Note: the PDK is modified. The flow below ran on ASAP7 with modified .lib files, in which the cells' delays, pin capacitances and power were randomly rescaled. The results are therefore not those of the original ASAP7. The other PDK files (.lef, .gds, wire RC) are unchanged.

[config.mk]
export PLATFORM = asap7
export DESIGN_NAME = ps2_receiver
export DESIGN_NICKNAME = d
export VERILOG_FILES = /design/src/rtl/ps2_receiver_pkg.sv /design/src/rtl/ps2_input_filter.sv /design/src/rtl/ps2_receiver.sv
export SDC_FILE = /design/constraint.sdc
export NUM_CORES = 1
export LEC_CHECK = 0
export BUFFER_PORTS_ARGS = -buffer_cell BUFx2_ASAP7_75t_R
export CORE_MARGIN = 3
export CORE_UTILIZATION = 35
export CORNER = WC
export CTS_CLUSTER_DIAMETER = 40
export DETAILED_ROUTE_END_ITERATION = 16
export PLACE_DENSITY = 0.55
export SYNTH_ARGS = -nofsm -noshare
export SYNTH_HDL_FRONTEND = slang
export SYNTH_HIERARCHICAL = 1
export SYNTH_MINIMUM_KEEP_SIZE = 0
export SYNTH_SLANG_ARGS = --single-unit
export WC_NLDM_LIB_FILES = /design/modified/asap7sc7p5t_AO_RVT_SS_nldm_211120.lib /design/modified/asap7sc7p5t_INVBUF_RVT_SS_nldm_220122.lib /design/modified/asap7sc7p5t_OA_RVT_SS_nldm_211120.lib /design/modified/asap7sc7p5t_SIMPLE_RVT_SS_nldm_211120.lib /design/modified/asap7sc7p5t_SEQ_RVT_SS_nldm_220123.lib
[constraint.sdc]
# times in ps, capacitances in fF
create_clock -name clk -period 1105 [get_ports clk]
set_clock_uncertainty 20 [all_clocks]
set_input_delay 221 -clock clk [delete_from_list [all_inputs] [get_ports clk]]
set_output_delay 221 -clock clk [all_outputs]
set_load 1 [all_outputs]
[src/rtl/ps2_receiver_pkg.sv]
// Shared types for the PS/2 receive path.
// Frame geometry and receiver FSM state encoding.
package ps2_receiver_pkg;

    localparam int PS2_DATA_BITS  = 8;
    localparam int PS2_FRAME_BITS = 11;

    typedef logic [PS2_DATA_BITS-1:0] Scancode_t;

    typedef enum logic [1:0] {
        IDLE,
        DATA,
        PARITY,
        STOP
    } Ps2RxState_t;

endpackage

[src/rtl/ps2_input_filter.sv]
// Synchroniser plus debounce for W asynchronous pins.
// Bit 0 additionally produces a one-cycle falling-edge strobe.
module ps2_input_filter #(
    parameter int W           = 2,
    parameter int SYNC_STAGES = 2,
    parameter int FILTER_LEN  = 8
) (
    input  logic         clk,
    input  logic         rst_n,
    input  logic [W-1:0] i_pin,
    output logic [W-1:0] o_level,
    output logic         o_fall
);

    localparam int CW = $clog2(FILTER_LEN + 1);
    localparam logic [CW-1:0] LAST = CW'(FILTER_LEN - 1);

    logic [SYNC_STAGES-1:0] r_sync [W];
    logic [CW-1:0]          r_cnt  [W];
    logic [W-1:0]           r_level;
    logic                   r_fall;
    logic [W-1:0]           w_sample;
    logic [W-1:0]           w_diff;
    logic [W-1:0]           w_flip;

    always_comb begin
        for (int b = 0; b < W; b++) begin
            w_sample[b] = r_sync[b][SYNC_STAGES-1];
            w_diff[b]   = w_sample[b] != r_level[b];
            w_flip[b]   = w_diff[b] && (r_cnt[b] == LAST);
        end
    end

    always_ff @(posedge clk or negedge rst_n) begin
        if (!rst_n) begin
            for (int b = 0; b < W; b++) begin
                r_sync[b] <= '1;
                r_cnt[b]  <= '0;
            end
            r_level <= '1;
            r_fall  <= 1'b0;
        end else begin
            for (int b = 0; b < W; b++) begin
                r_sync[b] <= {r_sync[b][SYNC_STAGES-2:0], i_pin[b]};
                if (w_flip[b]) begin
                    r_level[b] <= w_sample[b];
                    r_cnt[b]   <= '0;
                end else if (w_diff[b]) begin
                    r_cnt[b] <= r_cnt[b] + 1'b1;
                end else begin
                    r_cnt[b] <= '0;
                end
            end
            r_fall <= w_flip[0] && r_level[0];
        end
    end

    assign o_level = r_level;
    assign o_fall  = r_fall;

endmodule

[src/rtl/ps2_receiver.sv]
// PS/2 device-to-host frame receiver with mid-frame timeout.
// Define PS2_RX_PARITY_CHECK_EN to reject bytes with bad odd parity.
module ps2_receiver
    import ps2_receiver_pkg::*;
#(
    parameter int SYNC_STAGES    = 2,
    parameter int FILTER_LEN     = 8,
    parameter int TIMEOUT_CYCLES = 200000
) (
    input  logic      clk,
    input  logic      rst_n,
    input  logic      ps2_clk,
    input  logic      ps2_data,
    output Scancode_t scancode,
    output logic      scancodeDone,
    output logic      frameError,
    output logic      busy
);

    localparam int BW = $clog2(PS2_DATA_BITS);
    localparam int TW = $clog2(TIMEOUT_CYCLES);
    localparam logic [BW-1:0] BIT_LAST = BW'(PS2_DATA_BITS - 1);
    localparam logic [TW-1:0] T_LAST   = TW'(TIMEOUT_CYCLES - 1);

    logic [1:0]  w_level;
    logic        w_fall;
    logic        w_data;

    Ps2RxState_t r_state, w_state_nxt;
    logic [BW-1:0] r_bitcnt, w_bitcnt_nxt;
    Scancode_t   r_shift, w_shift_nxt;
    logic [TW-1:0] r_tcnt, w_tcnt_nxt;
    Scancode_t   r_scancode;
    logic        r_done, r_err;
    logic        w_acc, w_rej;
    logic        w_par_ok;

    ps2_input_filter #(
        .W          (2),
        .SYNC_STAGES(SYNC_STAGES),
        .FILTER_LEN (FILTER_LEN)
    ) u_filter (
        .clk    (clk),
        .rst_n  (rst_n),
        .i_pin  ({ps2_data, ps2_clk}),
        .o_level(w_level),
        .o_fall (w_fall)
    );

    assign w_data = w_level[1];

`ifdef PS2_RX_PARITY_CHECK_EN
    logic r_parity, w_parity_nxt;
    assign w_par_ok = ^{r_shift, r_parity};
    always_ff @(posedge clk or negedge rst_n) begin
        if (!rst_n) r_parity <= 1'b0;
        else        r_parity <= w_parity_nxt;
    end
    always_comb begin
        w_parity_nxt = r_parity;
        if (r_state == PARITY && w_fall && r_tcnt != T_LAST)
            w_parity_nxt = w_data;
    end
`else
    assign w_par_ok = 1'b1;
`endif

    always_comb begin
        w_state_nxt  = r_state;
        w_bitcnt_nxt = r_bitcnt;
        w_shift_nxt  = r_shift;
        w_tcnt_nxt   = '0;
        w_acc        = 1'b0;
        w_rej        = 1'b0;
        if (r_state != IDLE && r_tcnt == T_LAST) begin
            // Expiry beats a coincident edge; partial byte is dropped.
            w_state_nxt = IDLE;
            w_rej       = 1'b1;
        end else begin
            if (r_state != IDLE)
                w_tcnt_nxt = w_fall ? '0 : r_tcnt + 1'b1;
            if (w_fall) begin
                unique case (r_state)
                    IDLE: begin
                        if (!w_data) begin
                            w_state_nxt  = DATA;
                            w_bitcnt_nxt = '0;
                        end
                    end
                    DATA: begin
                        w_shift_nxt[r_bitcnt] = w_data;
                        if (r_bitcnt == BIT_LAST) w_state_nxt = PARITY;
                        else w_bitcnt_nxt = r_bitcnt + 1'b1;
                    end
                    PARITY: w_state_nxt = STOP;
                    STOP: begin
                        w_state_nxt = IDLE;
                        w_acc = w_data && w_par_ok;
                        w_rej = !(w_data && w_par_ok);
                    end
                    default: w_state_nxt = IDLE;
                endcase
            end
        end
    end

    always_ff @(posedge clk or negedge rst_n) begin
        if (!rst_n) begin
            r_state    <= IDLE;
            r_bitcnt   <= '0;
            r_shift    <= '0;
            r_tcnt     <= '0;
            r_scancode <= '0;
            r_done     <= 1'b0;
            r_err      <= 1'b0;
        end else begin
            r_state  <= w_state_nxt;
            r_bitcnt <= w_bitcnt_nxt;
            r_shift  <= w_shift_nxt;
            r_tcnt   <= w_tcnt_nxt;
            r_done   <= w_acc;
            r_err    <= w_rej;
            if (w_acc) r_scancode <= r_shift;
        end
    end

    assign scancode     = r_scancode;
    assign scancodeDone = r_done;
    assign frameError   = r_err;
    assign busy         = (r_state != IDLE);

endmodule

[asap7_excerpts/config.mk]
# Some lines of asap7/config.mk
# A value set with ?= is a default, which the design's own settings replace.
export DONT_USE_CELLS          = *x1p*_ASAP7* *xp*_ASAP7*
export DONT_USE_CELLS          += SDF* ICG*
export PLACE_DENSITY ?= 0.60
export MIN_ROUTING_LAYER       ?= M2
export MIN_CLK_ROUTING_LAYER   ?= M4
export MAX_ROUTING_LAYER       ?= M7
[asap7_excerpts/tech.lef]
# Some lines of asap7/lef/asap7_tech_1x_201209.lef
LAYER M2
  TYPE ROUTING ;
  DIRECTION HORIZONTAL ;
  WIDTH 0.018 ;
  PITCH 0.045 0.036 ;
END M2
LAYER M3
  TYPE ROUTING ;
  DIRECTION VERTICAL ;
  PITCH 0.036 ;
  WIDTH 0.018 ;
END M3
LAYER M4
  TYPE ROUTING ;
  DIRECTION HORIZONTAL ;
  PITCH 0.048 ;
  WIDTH 0.024 ;
END M4
LAYER M5
  TYPE ROUTING ;
  DIRECTION VERTICAL ;
  PITCH 0.048 ;
  WIDTH 0.024 ;
END M5
LAYER M6
  TYPE ROUTING ;
  DIRECTION HORIZONTAL ;
  PITCH 0.064 ;
  WIDTH 0.032 ;
END M6
LAYER M7
  TYPE ROUTING ;
  DIRECTION VERTICAL ;
  PITCH 0.064 ;
  WIDTH 0.032 ;
  TYPE ROUTING ;
  DIRECTION VERTICAL ;
END M7
# Some lines of asap7/lef/asap7sc7p5t_28_R_1x_220121a.lef
SITE asap7sc7p5t
  CLASS CORE ;
  SIZE 0.054 BY 0.270 ;
END asap7sc7p5t
[asap7_excerpts/setRC.tcl]
# Some lines of asap7/setRC.tcl
# Resistance in kohm and capacitance in fF, per um of wire. Final timing uses extracted values instead.
set_layer_rc -layer M2 -resistance 4.62311E-02 -capacitance 1.84542E-01
set_layer_rc -layer M3 -resistance 3.63251E-02 -capacitance 1.53955E-01
set_layer_rc -layer M4 -resistance 2.03083E-02 -capacitance 1.89434E-01
set_layer_rc -layer M5 -resistance 1.93005E-02 -capacitance 1.71593E-01
set_layer_rc -layer M6 -resistance 1.18619E-02 -capacitance 1.76146E-01
set_layer_rc -layer M7 -resistance 1.25311E-02 -capacitance 1.47030E-01
set_wire_rc -signal -resistance 3.23151E-02 -capacitance 1.73323E-01
set_wire_rc -clock -resistance 5.13971E-02 -capacitance 1.44549E-01
[asap7_excerpts/modified/cells.lib]
/* modified .lib: these are not the original PDK's values */
/* An excerpt, not the whole library; the values are the modified ones that the flow read. Cells:
   for some kinds of gate, the type with the most instances after synthesis of the first run. It
   also covers part of the worst setup path after synthesis of the first run. Delay tables are given
   for some arcs of that path, cut to the rows and columns near its slews and loads. Of an arc's
   conditions, only those that set its delay on the path are kept. Further tables are examples, with
   their first few index points only. Units and nominal conditions, the same in each file, are given
   once. Everything else is left out. */
/* /design/modified/asap7sc7p5t_AO_RVT_SS_nldm_211120.lib (modified) */
library (asap7sc7p5t_AO_RVT_SS_nldm_211120) {
  delay_model : table_lookup;
  capacitive_load_unit (1,ff);
  leakage_power_unit : "1pW";
  time_unit : "1ps";
  voltage_unit : "1V";
  nom_voltage : 0.63;
  lu_table_template (delay_template_7x7_x1) {
    variable_1 : input_net_transition;
    variable_2 : total_output_net_capacitance;
  }
  power_lut_template (power_template_7x7_x1) {
    variable_1 : input_transition_time;
    variable_2 : total_output_net_capacitance;
  }
  cell (AOI21x1_ASAP7_75t_R) {
    area : 0.11664;
    leakage_power () {
      value : 1067.17;
    }
    pin (Y) {
      direction : output;
      function : "(!A1 * !B) + (!A2 * !B)";
      timing () {
        related_pin : "A1";
        timing_sense : negative_unate;
        timing_type : combinational;
        cell_rise (delay_template_7x7_x1) {
          index_1 ("5, 10");
          index_2 ("0.36, 0.72, 1.44");
          values ( \
            "11.9241, 14.3577, 19.0434", \
            "13.1011, 15.5524, 20.306" \
          );
        }
      }
      internal_power () {
        related_pin : "B";
        when : "(!A1 * !A2)";
        rise_power (power_template_7x7_x1) {
          index_1 ("5, 10");
          index_2 ("0.36, 0.72, 1.44");
          values ( \
            "0.294958, 0.29857, 0.302084", \
            "0.289875, 0.291791, 0.296762" \
          );
        }
      }
    }
    pin (A1) {
      direction : input;
      capacitance : 1.18387;
    }
    pin (A2) {
      direction : input;
      capacitance : 1.01815;
    }
    pin (B) {
      direction : input;
      capacitance : 1.2263;
    }
  }
}
/* /design/modified/asap7sc7p5t_INVBUF_RVT_SS_nldm_220122.lib (modified) */
library (asap7sc7p5t_INVBUF_RVT_SS_nldm_211120) {
  lu_table_template (delay_template_7x7_x1) {
    variable_1 : input_net_transition;
    variable_2 : total_output_net_capacitance;
  }
  cell (BUFx2_ASAP7_75t_R) {
    area : 0.0729;
    leakage_power () {
      value : 1150.4;
    }
    pin (Y) {
      direction : output;
      function : "A";
    }
    pin (A) {
      direction : input;
      capacitance : 0.54702;
    }
  }
  cell (BUFx3_ASAP7_75t_R) {
    area : 0.08748;
    pin (Y) {
      direction : output;
      function : "A";
      timing () {
        related_pin : "A";
        timing_sense : positive_unate;
        timing_type : combinational;
        cell_fall (delay_template_7x7_x1) {
          index_1 ("10, 20, 40");
          index_2 ("2.88, 5.76, 11.52");
          values ( \
            "37.5713, 44.6781, 57.2685", \
            "42.1801, 49.3043, 61.9052", \
            "50.9082, 58.0592, 70.6549" \
          );
        }
      }
    }
    pin (A) {
      direction : input;
      capacitance : 0.634724;
    }
  }
  cell (INVx1_ASAP7_75t_R) {
    area : 0.04374;
    leakage_power () {
      value : 466.724;
    }
    pin (Y) {
      direction : output;
      function : "!A";
      timing () {
        related_pin : "A";
        timing_sense : negative_unate;
        timing_type : combinational;
        cell_rise (delay_template_7x7_x1) {
          index_1 ("5, 10");
          index_2 ("0.72, 1.44");
          values ( \
            "17.6861, 26.0295", \
            "20.8358, 29.2367" \
          );
        }
      }
    }
    pin (A) {
      direction : input;
      capacitance : 0.694519;
    }
  }
}
/* /design/modified/asap7sc7p5t_OA_RVT_SS_nldm_211120.lib (modified) */
library (asap7sc7p5t_OA_RVT_SS_nldm_211120) {
  lu_table_template (delay_template_7x7_x1) {
    variable_1 : input_net_transition;
    variable_2 : total_output_net_capacitance;
  }
  cell (OAI21x1_ASAP7_75t_R) {
    area : 0.11664;
    leakage_power () {
      value : 1794.66;
    }
    pin (Y) {
      direction : output;
      function : "(!A1 * !A2) + (!B)";
      timing () {
        related_pin : "A1";
        timing_sense : negative_unate;
        timing_type : combinational;
        cell_rise (delay_template_7x7_x1) {
          index_1 ("5, 10");
          index_2 ("0.72, 1.44");
          values ( \
            "24.1794, 31.6613", \
            "26.4366, 33.883" \
          );
        }
      }
    }
    pin (A1) {
      direction : input;
      capacitance : 1.35728;
    }
    pin (A2) {
      direction : input;
      capacitance : 1.15416;
    }
    pin (B) {
      direction : input;
      capacitance : 1.54118;
    }
  }
}
/* /design/modified/asap7sc7p5t_SIMPLE_RVT_SS_nldm_211120.lib (modified) */
library (asap7sc7p5t_SIMPLE_RVT_SS_nldm_211120) {
  lu_table_template (delay_template_7x7_x1) {
    variable_1 : input_net_transition;
    variable_2 : total_output_net_capacitance;
  }
  power_lut_template (power_template_7x7_x1) {
    variable_1 : input_transition_time;
    variable_2 : total_output_net_capacitance;
  }
  cell (AND2x4_ASAP7_75t_R) {
    area : 0.1458;
    pin (Y) {
      direction : output;
      function : "(A * B)";
      timing () {
        related_pin : "B";
        timing_sense : positive_unate;
        timing_type : combinational;
        cell_rise (delay_template_7x7_x1) {
          index_1 ("20, 40, 80");
          index_2 ("2.88, 5.76, 11.52");
          values ( \
            "37.4151, 44.0275, 55.7917", \
            "44.6848, 51.2843, 63.0368", \
            "55.0681, 61.8615, 73.8235" \
          );
        }
      }
    }
    pin (A) {
      direction : input;
      capacitance : 0.962341;
    }
    pin (B) {
      direction : input;
      capacitance : 0.924022;
    }
  }
  cell (AND3x1_ASAP7_75t_R) {
    area : 0.08748;
    leakage_power () {
      value : 1417.33;
    }
    pin (Y) {
      direction : output;
      function : "(A * B * C)";
      internal_power () {
        related_pin : "C";
        rise_power (power_template_7x7_x1) {
          index_1 ("5, 10, 20");
          index_2 ("0.72, 1.44");
          values ( \
            "0.149426, 0.154979", \
            "0.14586, 0.15129", \
            "0.140893, 0.145979" \
          );
        }
      }
    }
    pin (A) {
      direction : input;
      capacitance : 0.554155;
    }
    pin (B) {
      direction : input;
      capacitance : 0.516244;
    }
    pin (C) {
      direction : input;
      capacitance : 0.515446;
    }
  }
  cell (NAND2x1_ASAP7_75t_R) {
    area : 0.08748;
    leakage_power () {
      value : 622.139;
    }
    pin (Y) {
      direction : output;
      function : "(!A) + (!B)";
      timing () {
        related_pin : "A";
        timing_sense : negative_unate;
        timing_type : combinational;
        cell_rise (delay_template_7x7_x1) {
          index_1 ("5, 10");
          index_2 ("0.72, 1.44, 2.88");
          values ( \
            "20.3799, 26.8421, 39.4941", \
            "22.6184, 29.1361, 41.8407" \
          );
        }
      }
    }
    pin (A) {
      direction : input;
      capacitance : 1.04514;
    }
    pin (B) {
      direction : input;
      capacitance : 1.04462;
    }
  }
  cell (NOR2x1_ASAP7_75t_R) {
    area : 0.08748;
    leakage_power () {
      value : 703.316;
    }
    pin (Y) {
      direction : output;
      function : "(!A * !B)";
      timing () {
        related_pin : "A";
        timing_sense : negative_unate;
        timing_type : combinational;
        cell_rise (delay_template_7x7_x1) {
          index_1 ("5, 10");
          index_2 ("0.72, 1.44, 2.88");
          values ( \
            "26.7738, 35.702, 53.3635", \
            "29.9075, 38.9019, 56.636" \
          );
        }
      }
    }
    pin (A) {
      direction : input;
      capacitance : 1.20346;
    }
    pin (B) {
      direction : input;
      capacitance : 1.22324;
    }
  }
  cell (OR3x1_ASAP7_75t_R) {
    area : 0.08748;
    leakage_power () {
      value : 1105.6;
    }
    pin (Y) {
      direction : output;
      function : "(A) + (B) + (C)";
    }
    pin (A) {
      direction : input;
      capacitance : 0.626064;
    }
    pin (B) {
      direction : input;
      capacitance : 0.582429;
    }
    pin (C) {
      direction : input;
      capacitance : 0.583023;
    }
  }
  cell (OR4x1_ASAP7_75t_R) {
    area : 0.10206;
    pin (Y) {
      direction : output;
      function : "(A) + (B) + (C) + (D)";
      timing () {
        related_pin : "A";
        timing_sense : positive_unate;
        timing_type : combinational;
        cell_fall (delay_template_7x7_x1) {
          index_1 ("20, 40");
          index_2 ("2.88, 5.76");
          values ( \
            "106.609, 132.569", \
            "114.11, 140.03" \
          );
        }
      }
    }
    pin (A) {
      direction : input;
      capacitance : 0.631546;
    }
    pin (B) {
      direction : input;
      capacitance : 0.581263;
    }
    pin (C) {
      direction : input;
      capacitance : 0.576672;
    }
    pin (D) {
      direction : input;
      capacitance : 0.598438;
    }
  }
  cell (TIEHIx1_ASAP7_75t_R) {
    area : 0.04374;
    leakage_power () {
      value : 0.643256;
    }
    pin (H) {
      direction : output;
      function : "1";
    }
  }
  cell (XOR2x2_ASAP7_75t_R) {
    area : 0.16038;
    leakage_power () {
      value : 1645.77;
    }
    pin (Y) {
      direction : output;
      function : "(A * !B) + (!A * B)";
      timing () {
        related_pin : "B";
        timing_sense : negative_unate;
        timing_type : combinational;
        when : "A";
        cell_rise (delay_template_7x7_x1) {
          index_1 ("40, 80, 160");
          index_2 ("1.44, 2.88, 5.76");
          values ( \
            "114.473, 125.869, 145.574", \
            "133.391, 144.758, 164.497", \
            "160.147, 171.643, 191.348" \
          );
        }
      }
    }
    pin (A) {
      direction : input;
      capacitance : 0.745584;
    }
    pin (B) {
      direction : input;
      capacitance : 0.793017;
    }
  }
}
/* /design/modified/asap7sc7p5t_SEQ_RVT_SS_nldm_220123.lib (modified) */
library (asap7sc7p5t_SEQ_RVT_SS_nldm_220123) {
  lu_table_template (delay_template_7x7) {
    variable_1 : input_net_transition;
    variable_2 : total_output_net_capacitance;
  }
  power_lut_template (passive_power_template_7x1) {
    variable_1 : input_transition_time;
  }
  cell (DFFASRHQNx1_ASAP7_75t_R) {
    area : 0.37908;
    leakage_power () {
      value : 2803.07;
    }
    pin (QN) {
      direction : output;
      function : "IQN";
      timing () {
        related_pin : "CLK";
        timing_sense : non_unate;
        timing_type : rising_edge;
        cell_fall (delay_template_7x7) {
          index_1 ("5, 10");
          index_2 ("1.44, 2.88, 5.76, 11.52");
          values ( \
            "117.505, 136.101, 163.022, 205.814", \
            "119.933, 138.532, 165.435, 208.274" \
          );
        }
      }
    }
    pin (CLK) {
      direction : input;
      capacitance : 0.464361;
      internal_power () {
        when : "(!D * !RESETN * !SETN * !QN)";
        rise_power (passive_power_template_7x1) {
          index_1 ("5, 10, 20");
          values ( \
            "0.314157, 0.31183, 0.308145" \
          );
        }
      }
    }
    pin (D) {
      direction : input;
      capacitance : 0.564758;
    }
    pin (RESETN) {
      direction : input;
      capacitance : 0.753307;
    }
    pin (SETN) {
      direction : input;
      capacitance : 1.09826;
    }
    ff (IQN,IQNN) {
      clear : "!SETN";
      clocked_on : "CLK";
      next_state : "!D";
      preset : "!RESETN";
    }
  }
}
The following results are with the modified .lib, not the original.
## Yosys cells after proc, flatten, opt, wreduce, memory -nomap -nowiden

Index checks and enable logic that the tools add are counted.
Widths: inputs -> output; s select.

| word-level totals | value |
|---|---|
| output and inout port bits | 11 |
| word-level logic and storage cells | 71 |
| memories | 0 |
| register bits after elaboration | 56 |
| latch bits | 0 |
| bits in read-only memories | 0 |
| memory bits (writable) | 0 |

| operators by class | value |
|---|---|
| muxes and demuxes | 24 |
| reductions and logical operators | 13 |
| shift-type cells | 0 |
| $add $sub $neg | 4 |
| $lt $le $gt $ge | 2 |
| bitwise gates (word level) | 1 |
| multipliers | 0 |
| divide/modulo/power cells | 0 |
| equality and inequality tests | 13 |

Operators by type and width:

| operator | number |
|---|---|
| $mux 18 | 3 |
| $add 18x1->18 const B | 1 |
| $eq 18x18->1 const B | 1 |
| $mux 4 | 4 |
| $add 4x1->4 const B | 2 |
| $bwmux 8 | 1 |
| $eq 4x3->1 const B | 2 |
| $mux 2 | 4 |
| $pmux 2 s4 | 1 |
| $mux 1 | 7 |
| $mux 3 | 2 |
| $ne 3x3->1 const B | 2 |
| $pmux 3 s2 | 1 |
| $reduce_and 3->1 | 2 |
| $reduce_bool 2->1 | 3 |
| $logic_and 1x1->1 | 5 |
| $reduce_and 5->1 | 1 |
| $eq 2x2->1 const B | 2 |
| $lt 3x4->1 const B | 1 |
| $ne 2x2->1 const B | 2 |
| $add 3x1->3 const B | 1 |
| $demux 1 s3 | 1 |
| $eq 3x3->1 const B | 1 |
| $ge 3x1->1 const B | 1 |
| other kinds (5) | 6 |

## Depth between registers and ports, before layout

Gate-level depths: netlist of the first run.

| logic depth | value |
|---|---|
| depth after elaboration | 5 |
| mapped depth | 8 |
| depth with buffers taken out | 6 |

## Cells and area by module

The synthesis of the first run kept the hierarchy.

By module, submodules not included:

| module | times used | cells each | seq. area each (um^2) | area an instance (um^2) |
|---|---|---|---|---|
| ps2_receiver | 1 | 209 | 15.542 | 31.697 |
| ps2_input_filter | 1 | 47 | 5.686 | 8.690 |

## Worst setup path after synthesis of the first run

Ideal clock, no wire load.

| path | value |
|---|---|
| path type | register to register |
| start | register r_tcnt[0] |
| end | register r_tcnt[17] |
| data arrival time | 736.8 ps |
| buffers on the path | 1 |
| setup time | 44.3 ps |
| path slack | 303.9 ps |
| required time | 1040.7 ps |
| stages on the path, launching flop included | 7 |
| period minus slack after synthesis | 801.1 ps |
| path through | DFFASRHQNx1 OR5x1 BUFx3 OR4x1 OR5x1 XOR2x2 AND2x4 |

| between the ends | value |
|---|---|
| cells in the longest elaborated chain, start to end | 4 |
| elaborated cells on any way between the ends | 6 |
| classes of those cells | add/sub (1); eq/ne (1); mux (3); reduce/logical (1) |

Ends and longest elaborated chain:

| item | RTL line | RTL |
|---|---|---|
| start, declared | ps2_receiver.sv:32 | `logic [TW-1:0] r_tcnt, w_tcnt_nxt;` |
| start signal, assigned | ps2_receiver.sv:120 | `r_tcnt <= w_tcnt_nxt;` |
| $add 18x1->18 | ps2_receiver.sv:81 | `w_tcnt_nxt = w_fall ? '0 : r_tcnt + 1'b1;` |
| $mux 18 | ps2_receiver.sv:81 |  |
| $mux 18 | ps2_receiver.sv:80 | `if (r_state != IDLE)` |
| $mux 18 * | ps2_receiver.sv:75 | `if (r_state != IDLE && r_tcnt == T_LAST) begin` |
| net w_tcnt_nxt[17] | ps2_receiver.sv:32 |  |

Mark *: on every way through the listed nets, which the timed path passes. The rest lies on a longest branch.
A chain may end at the register's enable or synchronous reset.

## Worst setup path in the final report of the first run

| path | value |
|---|---|
| start | register r_tcnt[0] |
| end | register r_tcnt[15] |

The elaborated chain is that of the path after synthesis.

## The excerpt's cells in the synthesized netlist of the first run

Instances and area:

| cell | number | area (um^2) |
|---|---|---|
| DFFASRHQNx1 | 56 | 21.228 |
| AND3x1 | 31 | 2.712 |
| INVx1 | 31 | 1.356 |
| AOI21x1 | 18 | 2.100 |
| NAND2x1 | 17 | 1.487 |
| OR3x1 | 10 | 0.875 |
| XOR2x2 | 7 | 1.123 |
| BUFx2 | 6 | 0.437 |
| AND2x4 | 5 | 0.729 |
| OAI21x1 | 5 | 0.583 |
| OR4x1 | 3 | 0.306 |
| NOR2x1 | 2 | 0.175 |
| TIEHIx1 | 2 | 0.087 |
| BUFx3 | 1 | 0.087 |
| other types (19) | 62 | 7.100 |
| total | 256 | 40.387 |

## Cell delays on the worst setup path before layout of the first run

Ideal clock, no wire load.

| launch | value |
|---|---|
| path type | register to register |
| clock arrival at the launching flip-flop | 0.0 ps |

Arcs:

| cell | arc | edge in and out | input slew (ps) | fanout | load capacitance (fF) | cell delay (ps) |
|---|---|---|---|---|---|---|
| DFFASRHQNx1 | CLK->QN | rise->fall | 0.0 | 5 | 4.00 | 144.2 |
| OR5x1 | E->Y | fall->fall | 92.5 | 1 | 0.63 | 127.2 |
| BUFx3 | A->Y | fall->fall | 39.9 | 10 | 6.10 | 58.8 |
| OR4x1 | A->Y | fall->fall | 35.1 | 5 | 3.46 | 117.5 |
| OR5x1 | E->Y | fall->fall | 77.5 | 2 | 1.32 | 135.7 |
| XOR2x2 | B->Y | fall->rise | 52.8 | 1 | 0.92 | 116.4 |
| AND2x4 | B->Y | rise->rise | 33.5 | 1 | 0.56 | 37.0 |

| at the end point | value |
|---|---|
| data arrival time | 736.8 ps |
| required time | 1040.7 ps |
| path slack | 303.9 ps |

The following results are with the modified .lib, not the original.
==> results of run 1 <==
[layout make-up]
class / count / share of cell area [%]
Timing Repair Buffer: 16 / 2.66
Inverter: 31 / 2.95
Tie cell: 56 / 5.33
Sequential cell: 56 / 46.2
Tap cell: 76 / 4.82
Multi-Input combinational cell: 158 / 36.5
Clock buffer: 5 / 1.11
Clock inverter: 3 / 0.444
[routing by layer]
| layer | part of all wire [%] | track usage [%] |
|---|---|---|
| M2 | 46 | 6.45 |
| M4 | 4.6 | 0.855 |
| M3 | 47 | 5.19 |
| M5 | 2.0 | 0.700 |
| M7 | 0 | 0 |
| M6 | 0 | 0 |
[through the flow]
stage               total power [mW]  setup slack (ps)  utilization [%]  area (sq um)
floorplan                     0.0971               304                -          42.7
global placement              0.0999               214             41.3          45.3
detailed placement             0.100               204             41.3          45.3
CTS                            0.124               197             41.9          46.0
global route                   0.127               172             41.9          46.0
finish                         0.123               200             41.9          46.0
[synth_stat cells (6+ instances only)]
cell / count / share of area [%]
DFFASRHQNx1: 56 / 53
AND3x1: 31 / 6.7
INVx1: 31 / 3.4
AOI21x1: 18 / 5.2
NAND2x1: 17 / 3.7
OR3x1: 10 / 2.2
AND2x2: 9 / 1.9
OR2x2: 9 / 1.9
AND4x1: 7 / 1.8
OR5x1: 7 / 2.0
XOR2x2: 7 / 2.8
BUFx2: 6 / 1.1
[state kept, by name (all words and copies together) (netlist names)]
| name | flops |
|---|---|
| r_tcnt | 18 |
| r_shift | 8 |
| scancode | 8 |
| u_filter/r_cnt | 8 |
| u_filter/r_sync | 4 |
| r_bitcnt | 3 |
| r_state | 2 |
| u_filter/o_level | 2 |
| frameError | 1 |
| scancodeDone | 1 |
| u_filter/o_fall | 1 |
[power by group]
part / leakage [nW] / internal (mW) / total, mW / switching (mW)
Sequential: 77.9 / 0.0582 / 0.0657 / 0.00749
Clock: 6.90 / 0.00873 / 0.0241 / 0.0154
Combinational: 255 / 0.0227 / 0.0327 / 0.00982
[layout by cell type, fill, tap and decap left out, drive strengths merged]
cell type	n
AND4	7
OR3	10
NAND3	5
AOI211	1
OR5	7
OR4	3
XOR2	7
NOR3	1
OA22	1
AOI21	18
OR2	9
AND2	14
NAND2	18
DFFASRHQN	56
TIEHI	56
OAI22	1
XNOR2	1
OA21	3
OA211	2
OA31	1
INV	34
OAI21	5
BUF	21
AND3	36
NOR2	3
AO21	5
[cells by family (layout without fill, tap and decap cells)]
| kind of cell | count (synthesis) | after routing | share of synthesized area, % |
|---|---|---|---|
| buffers and inverters | 40 | 55 | 5.67 |
| other | 2 | 56 | 0.217 |
| AND/OR/NAND/NOR | 113 | 113 | 27.6 |
| XOR/XNOR | 8 | 8 | 3.18 |
| flip-flops | 56 | 56 | 52.6 |
| AO/OA/AOI/OAI | 37 | 37 | 10.8 |
[how the worst min path moves through the flow]
stage	start	end	slack, ps	depth (start not counted)
after floorplan	u_filter/r_sync[0]	u_filter/r_sync[1]	82	1
after global placement	u_filter/r_sync[2]	u_filter/r_sync[3]	84	1
after detailed placement	u_filter/r_sync[0]	u_filter/r_sync[1]	85	1
after CTS	rst_n	scancode[3]	67	1
after global routing	ps2_data	u_filter/r_sync[0]	64	1
final	rst_n	scancode[3]	68	1
[critical path, delay by kind of cell (launching register included)]
kind	cells	cell delay, ps
flops	1	173
simple gates	5	708
==> impl_results.md, run 1 <==
- Status: completed
- Non-filler cells, final: between 400 and 500
- Crit Path Max Fanout: 18
- Port bufs: 14
- M4 Wirelength: ~28 microns
- Lkg Pwr: 340 nW
- WL/cell: about 1.5 microns
- Worst-Skew Late Latency: 113 ps
- Synth warn: 33
- Largest net degree at the start of global routing: 42
- RR Startpoint: r_tcnt[0]
- Max stage delay cell, worst path: OR5x1
- Fmax: 1.10 GHz
- Slew HR: 17.2%
- Routed M2 length: around 290 microns
- Starting Density: 36.8%
- Final GP Congestion: 0.536
- Worst VDD drop: between 1000 and 1500 uV
- Clk root buf: BUFx4
- CTS Hold Buffers Added: 0
- Worst path cell trace: OR5x1 > OR5x1 > OR5x1 > AND3x1 > AND2x4
- Grt ovf: 0
- Final net count: ~330
- Mapped cell area: ~40 sq um
- WS Path Type: reg2reg
- Final period util: 81.9%
- M3 WL: 287 microns
- Setup crit end: r_tcnt[15]
- Reg2Reg Depth: 5
- Routed via count: 2374
- Final ANT Viol Nets: 0
- Drt first pass iters: 3
- Post-layout min period: 905 ps
- Actual slew at the worst max-slew pin: around 260 ps
- Power Density: roughly 2700 mW/mm^2
- Arrival time at the worst endpoint: 995 ps
- Endpoints failing setup: 0
- Placed cell count: 393
- Post-synth cell types: 33
- Diode count: 0
- TritonCTS clock tree: done
- Share of layout cells above drive strength 1: between 20% and 30%
- Worst-path clk slew: 60 ps
- Hold_ws: 68.4 ps
- Post-Synthesis Cells: 256
- DPL Wire Length: 447 microns
- RR Endpoint: r_tcnt[15]
- Startpoint type of the worst setup path: register
- Maximum root-to-sink buffer count: 2
- Sequential Area: 21.2 sq um
- Total track usage: 2.72%
- Mean Syn Cell Area: 0.158 sq um
- Crit path top cell by count: OR5x1
- Ys async rst share: 100%
- Chip Height: ~17 microns
- CTS Sinks: 56
- First-pass GRT wire length: 1040 microns
- TNS Setup: 0 ps
- Vias in the first global route: 2206
- Area Growth Syn to Fin: 13.8%
- PostCTS Resize Cnt: 0
- Die area: 280 sq um
- DR DRC count: 0
- Min-delay worst type: in2async
- Sequential share of the synthesized area: 52.6%
- # IOs: 15
- Filler cells: 592
- Multi-input logic area: 16.8 sq um
- CP required: 1194 ps
- Slew Viols, Final: 0
- Top FF cell, synth: DFFASRHQNx1
- Flops & latches, synth: 56
- Die width: 16.7 microns
- Final wirelength: roughly 600 microns
- Rows: 38
- Core ar.: around 110 sq um
- Post-CTS Setup Inserts: 0
- Initial DRC Count: 60
- Setup crit end kind: register
- Vias/cell: 5.92
- Max Cap Viol: 0
- Worst setup path startpoint: r_tcnt[0]
- Largest stage delay, worst path: 199 ps
- RSZ-0062 raised after global routing: false
- Htree depth: 2
- Worst R2R Setup Slack: 200 ps
- Final hold vios: 0
- CTS Buf Count: 5
(Power assumes the default switching activity.)
==> run 2, diff against run 1 <==
==> constraint.sdc (replaced) <==
# times in ps, capacitances in fF
create_clock -name clk -period 870 [get_ports clk]
set_clock_uncertainty 20 [all_clocks]
set_input_delay 174 -clock clk [delete_from_list [all_inputs] [get_ports clk]]
set_output_delay 174 -clock clk [all_outputs]
set_load 1 [all_outputs]
The following results are with the modified .lib, not the original.
==> run 2 against run 1 <==
  * Register-to-register slack worse by 160 ps
  * Largest cell class unchanged
  * Die area stayed put
  * First-iteration DRC count down 8.3%
  * Wire length down 0.81%
  * Flip-flop and latch count is the same
  * Clock power grew 50%
  * Maximum frequency grew 9.2%
  * Critical path type unchanged
  * Sequential share of layout area is 0.56 points lower
  * Global-route usage hardly changed
  * Setup slack worse by 160 ps
  * Core utilization rose by 0.52 points
==> impl_results.md, run 2 (synthesis gave the netlist of run 1 again) <==
- Status: completed
- Max reg flops: 18 (unchanged)
- Crit path top cell by count: OR5x1
- Slew Viols, Final: 0 (unchanged)
- Final ANT Viol Nets: 0 (unchanged)
- Power Density: 3510 mW/mm^2 (+32%)
- Slew HR: 39.4% (+22 points)
- Min-delay worst type: in2reg
- Maximum root-to-sink buffer count: 2 (unchanged)
- M4 Wirelength: 32 microns (+14%)
- DPL Wire Length: 459 microns (+2.7%)
- Clk root buf: BUFx4
- Max Cap Viol: 0 (unchanged)
- Drt first pass iters: 2 (-1)
- Arrival time at the worst endpoint: 889 ps (-106 ps)
- Worst-path clk slew: 61 ps (about the same)
- CTS Buf Count: 5 (unchanged)
- Rows: 38 (unchanged)
- Share of layout cells above drive strength 1: 22.7% (+1.5 points)
- Max stage delay cell, worst path: OR5x1
- TritonCTS clock tree: done
- Starting Density: 36.8% (unchanged)
- Die width: 16.7 microns (unchanged)
- Reg with most FFs: r_tcnt
- DR DRC count: 0 (unchanged)
- Crit Path Max Fanout: 7 (-11)
- Initial DRC Count: 55 (-8.3%)
- Total track usage: 2.69% (-0.026 points)
- Filler cells: 551 (-6.9%)
- Endpoints failing setup: 0 (unchanged)
- Final wirelength: 609 microns (-0.81%)
- Fmax: 1.21 GHz (+9.2%)
- Diode count: 0 (unchanged)
- Commonest non-fill, non-tap cells in the layout: 56 x DFFASRHQNx1, 56 x TIEHIx1, 31 x INVx1
- Final net count: 333 (+1.5%)
- WS Path Type: reg2reg
- CTS Hold Buffers Added: 0 (unchanged)
- Core ar.: 110 sq um (unchanged)
- Worst VDD drop: 1420 uV (+16%)
- Htree depth: 2 (unchanged)
- Chip Height: 16.7 microns (unchanged)
- Vias in the first global route: 2215 (+0.41%)
- CP required: 929 ps (-265 ps)
- Final GP Congestion: 0.539 (+0.65%)
- Worst path cell trace: OR5x1 > OR4x1 > OR5x1 > XOR2x2 > AND2x4
- Final hold vios: 0 (unchanged)
- Setup crit end kind: register
- Port bufs: 14 (unchanged)
- First-pass GRT wire length: 1030 microns (-1.1%)
- Lkg Pwr: 347 nW (+2.1%)
- Worst-Skew Late Latency: 112 ps (about the same)
- Pre-CTS setup slack: 20.1 ps (-184 ps)
- Final WS setup: 40.8 ps (-159 ps)
- Grt ovf: 0 (unchanged)
- WL/cell: 1.50 microns (-2.0%)
- Actual slew at the worst max-slew pin: 194 ps (-70.9 ps)
- Vias/cell: 5.80 (-2.0%)
- Die area: 280 sq um (unchanged)
- M3 WL: 290 microns (+1.0%)
- Area Growth Syn to Fin: 15.2%
- CTS Sinks: 56 (unchanged)
- Routed M2 length: 274 microns (-3.9%)
- Post-layout min period: 829 ps (-76.3 ps)
- # IOs: 15 (unchanged)
- RSZ-0062 raised after global routing: false
- TNS Setup: 0 ps (unchanged)
- Startpoint type of the worst setup path: register
- Largest stage delay, worst path: 171 ps (-28 ps)
- Largest net degree at the start of global routing: 31 (-26%)
- Routed via count: 2356 (-0.76%)
- Final period util: 95.3% (+13 points)
run 2: critical path: cells and delay by family, from the launching register on:
kind                      cells  cell delay (ps)
DFF                           1              161
xor gates and xnor gates      1              118
and+or+nand+nor               4              496
run 2: power by group:
part           leakage [nW]  internal [mW]  switching (mW)
logic                   259         0.0305          0.0150
registers              77.9         0.0739         0.00757
clock network          9.65         0.0163          0.0199
run 2: worst paths after layout:
check / startpoint / end / slack, ps / cells past startpoint
setup / recovery: r_tcnt[2] / r_tcnt[17] / 41 / 5
hold / removal: ps2_data / u_filter/r_sync[0] / 27 / 1
max in group asynchronous: rst_n / u_filter/o_level[1] / 554 / 2
hold reg to reg: u_filter/r_sync[0] / u_filter/r_sync[1] / 82 / 1
min in group asynchronous: rst_n / scancode[4] / 42 / 1
setup reg to reg: r_tcnt[2] / r_tcnt[17] / 41 / 5
run 2: per-layer routing:
layer  vias to the layer above  global-route usage [%]  share of wire, %
M2                        1324                    6.26                45
M1                         951                       -                 -
M3                          69                    5.27                48
M4                          12                   0.855               5.3
M5                           0                   0.672               2.0
M7                           -                       0                 0
M6                           0                       0                 0
run 2: area by class of cell:
class | count | area, sq um | area share (%)
repair buffers | 21 | 1.59 | 3.41
clock buffers | 6 | 0.773 | 1.66
inverters | 31 | 1.36 | 2.91
tie cells | 56 | 2.45 | 5.26
multi-input cells | 158 | 16.8 | 36.1
well taps | 76 | 2.22 | 4.76
clock inverters | 2 | 0.131 | 0.282
flip-flops and latches | 56 | 21.2 | 45.6
run 2: stage by stage:
| stage | std cells | cell area, sq um | util, % | hold WS [ps] | power (mW) |
|---|---|---|---|---|---|
| 6_report | 406 | 46.5 | 42.4 | 26.8 | 0.163 |
| 5_1_grt | 406 | 46.5 | 42.4 | 18.4 | 0.169 |
| 4_1_cts | 406 | 46.5 | 42.4 | 23.1 | 0.165 |
| 3_5_place_dp | 398 | 45.6 | 41.6 | 85.2 | 0.129 |
| 3_3_place_gp | 398 | 45.6 | 41.6 | 83.4 | 0.129 |
| 2_1_floorplan | 310 | 42.7 | - | 82.3 | 0.123 |
run 2: what timing repair did:
action / CTS / global route
setup buffers: 0 / 0
resized for setup: 0 / 1
setup endpoints to repair: 0 / 7
==> run 3, diff against run 2 <==
--- a/config.mk
+++ b/config.mk
@@ -5,7 +5,8 @@
 export SDC_FILE = /design/constraint.sdc
 export NUM_CORES = 1
 export LEC_CHECK = 0
-export BUFFER_PORTS_ARGS = -buffer_cell BUFx2_ASAP7_75t_R
+export ABC_AREA = 1
+export BUFFER_PORTS_ARGS = -buffer_cell BUFx4_ASAP7_75t_R
 export CORE_MARGIN = 3
 export CORE_UTILIZATION = 35
 export CORNER = WC
The following results are with the modified .lib, not the original.
==> run 3 against run 2 <==
  * Clock-buffer cell count down 1
  * Clock power down 14%
  * First-iteration DRC count down 18%
  * Final area up 7.8%
  * Core utilization down 0.87 points
  * Via count up 13%
  * Critical path type unchanged
  * Largest power group unchanged
==> impl_results.md, run 3 <==
- Synth top cells by count: 56 x DFFASRHQNx1, 49 x INVx1, 41 x AOI21x1
- Min-delay worst type: in2reg
- Port bufs: 14 (unchanged)
- Most common cell in the synthesized netlist: DFFASRHQNx1
- Net Switching: 40.6 uW (-4.4%)
- Starting Density: 36.5% (-0.27 points)
- Die area: 297 sq um (+5.9%)
- TNS Setup: 0 ps (unchanged)
- Worst-Skew Late Latency: 117 ps (+4 ps)
- Area Growth Syn to Fin: 13.7%
- Power, Total: 130 uW (-21%)
- Synth warn: 33 (unchanged)
- Power Density: 2590 mW/mm^2 (-26%)
- Flops & latches, synth: 56 (unchanged)
- Net Sw Frac: 31.3% (+5.3 points)
- Top post-synthesis cells by area: DFFASRHQNx1 48%, AOI21x1 11%, AND3x1 7.3%, AND2x2 6.5%, AO21x1 5.0%
- DR DRC count: 0 (unchanged)
- Routed via count: 2659 (+13%)
- Final net count: 386 (+16%)
- Final wirelength: 690 microns (+13%)
- Total track usage: 2.99% (+0.30 points)
- Pre-CTS setup slack: 195 ps (+175 ps)
- Initial DRC Count: 45 (-18%)
- # IOs: 15 (unchanged)
- Final period util: 78.8% (-16 points)
- Post-synth cell types: 28 (-15%)
- Final hold vios: 0 (unchanged)
- TritonCTS clock tree: done
- Top FF cell, synth: DFFASRHQNx1
- Non-filler cells, final: 463 (+14%)
- Actual slew at the worst max-slew pin: 251 ps (+56.8 ps)
- Grt ovf: 0 (unchanged)
- Worst-path clk slew: 61 ps (about the same)
- Mean Syn Cell Area: 0.142 sq um (-10%)
- Commonest non-fill, non-tap cells in the layout: 56 x DFFASRHQNx1, 56 x TIEHIx1, 49 x INVx1
- Largest net degree at the start of global routing: 42 (+35%)
- Core ar.: 121 sq um (+10%)
- Lkg Pwr: 383 nW (+10%)
- Arrival time at the worst endpoint: 743 ps (-145 ps)
- WL/cell: 1.49 microns (-0.65%)
- Mapped cell area: 44.1 sq um (+9.2%)
- Startpoint type of the worst setup path: register
- PostCTS Resize Cnt: 0 (unchanged)
- Diode count: 0 (unchanged)
- Placed cell count: 455 (+14%)
- Rows: 40 (+5.3%)
- CTS Sinks: 56 (unchanged)
- Slew HR: 21.7% (-18 points)
- Reg power frac: 50.8% (+0.9 points)
- Comb power frac: 25.2% (-2.8 points)
- Max Cap Viol: 0 (unchanged)
- Largest stage delay, worst path: 150 ps (-20 ps)
- Endpoints failing setup: 0 (unchanged)
- Final WS setup: 184 ps (+143 ps)
- Slew Viols, Final: 0 (unchanged)
- Final GP Congestion: 0.517 (-4.2%)
- Vias in the first global route: 2543 (+15%)
- Chip Height: 17.2 microns (+2.9%)
- DPL Wire Length: 522 microns (+14%)
- Drt first pass iters: 2 (unchanged)
- Maximum root-to-sink buffer count: 2 (unchanged)
- RSZ-0062 raised after global routing: false
- Max stage delay cell, worst path: DFFASRHQNx1
- Setup crit end kind: register
- Status: completed
- Final ANT Viol Nets: 0 (unchanged)
- Post-layout min period: 686 ps (-143 ps)
- CP required: 927 ps (-2 ps)
- Clk pwr share: 23.9% (+1.8 points)
- Worst VDD drop: 1160 uV (-18%)
- Sequential share of the synthesized area: 48.1% (-4.4 points)
- CP Buf/Inv Count: 2 (+2)
- Worst path cell trace: INVx1 > AND2x2 > AND3x1 > AND2x4 > AOI21x1 > BUFx2 > AOI21x1 > AOI21x1
- Internal power: 88.7 uW (-26%)
- Hold_ws: 38.0 ps (+11.2 ps)
- Crit Path Max Fanout: 18 (+11)
- Share of layout cells above drive strength 1: 24.3% (+1.6 points)
- Fmax: 1.46 GHz (+21%)
- Htree depth: 2 (unchanged)
- Leading area contributor after synthesis: DFFASRHQNx1
- Vias/cell: 5.74 (-1.0%)
- CTS Buf Count: 5 (unchanged)
- Top delay family on crit path: buffers and inverters
- Post-Synthesis Cells: 311 (+21%)
- First-pass GRT wire length: 1200 microns (+17%)
- Reg with most FFs: r_tcnt
- WS Path Type: reg2reg
- Synth top area share: 48.1% (-4.4 points)
- Post-CTS Setup Inserts: 0 (unchanged)
- CTS Hold Buffers Added: 0 (unchanged)
- Clk root buf: BUFx4
- Die width: 17.2 microns (+2.9%)
- Ys async rst share: 100% (unchanged)
- Crit path top cell by count: AOI21x1
- Max reg flops: 18 (unchanged)
-- run 3: changes by cell type in the layout (fill, tap and decap cells not counted), moves of 10 or more --
cell and delta:
AOI21x1 +23, AO21x1 +20, BUFx4 +14, BUFx2 -17
INVx1 +18, INVx2 +15, OR3x1 -10, AND2x2 +24
-- run 3: layout make-up --
| class | instances | area [sq um] |
|---|---|---|
| Multi-Input combinational cell | 183 | 18.8 |
| Sequential cell | 56 | 21.2 |
| Timing Repair Buffer | 16 | 1.57 |
| Inverter | 64 | 3.03 |
| Clock inverter | 3 | 0.204 |
| Tie cell | 56 | 2.45 |
| Fill cell | 648 | 70.6 |
| Tap cell | 80 | 2.33 |
| Clock buffer | 5 | 0.510 |
-- run 3: through the flow --
stage          util [%]  area, sq um
6_report           41.6         50.2
5_1_grt            41.6         50.2
4_1_cts            41.6         50.2
3_5_place_dp       41.0         49.5
3_3_place_gp       41.0         49.5
2_1_floorplan         -         46.5
-- run 3: final timing paths --
path / from / cells after the start / slack (ps) / end
setup / recovery: r_tcnt[17] / 8 / 184 / scancode[5]
setup reg to reg: r_tcnt[17] / 8 / 184 / scancode[5]
hold reg to reg: r_shift[3] / 1 / 80 / scancode[3]
min in group asynchronous: rst_n / 1 / 59 / r_bitcnt[1]
hold / removal: ps2_clk / 1 / 38 / u_filter/r_sync[2]
max in group asynchronous: rst_n / 2 / 564 / r_shift[1]
-- run 3: logic make-up after synthesis --
kind of cell	Yosys count	share of synthesized area, %
xor gates and xnor gates	6	2.25
AOI/OAI and AO/OA	74	18.4
other	2	0.198
and+or+nand+nor	103	22.0
buffers and inverters	70	8.99
DFF	56	48.1
-- run 3: metal layers --
layer	routed length [microns]	global-route usage (%)	share of wire (%)
M7	0	0	0
M6	0	0	0
M5	9	0.597	1.3
M4	38	1.33	5.5
M3	335	5.78	49
M2	307	6.83	44
-- run 3: power groups by stage --
| stage | clock, mW | combinational (mW) | sequential (mW) |
|---|---|---|---|
| 3_3_place_gp | 0 | 0.0329 | 0.0678 |
| 4_1_cts | 0.0324 | 0.0330 | 0.0660 |
| 3_5_place_dp | 0 | 0.0329 | 0.0679 |
| 5_1_grt | 0.0341 | 0.0349 | 0.0663 |
| 2_1_floorplan | 0 | 0.0294 | 0.0675 |
| 6_report | 0.0311 | 0.0327 | 0.0660 |
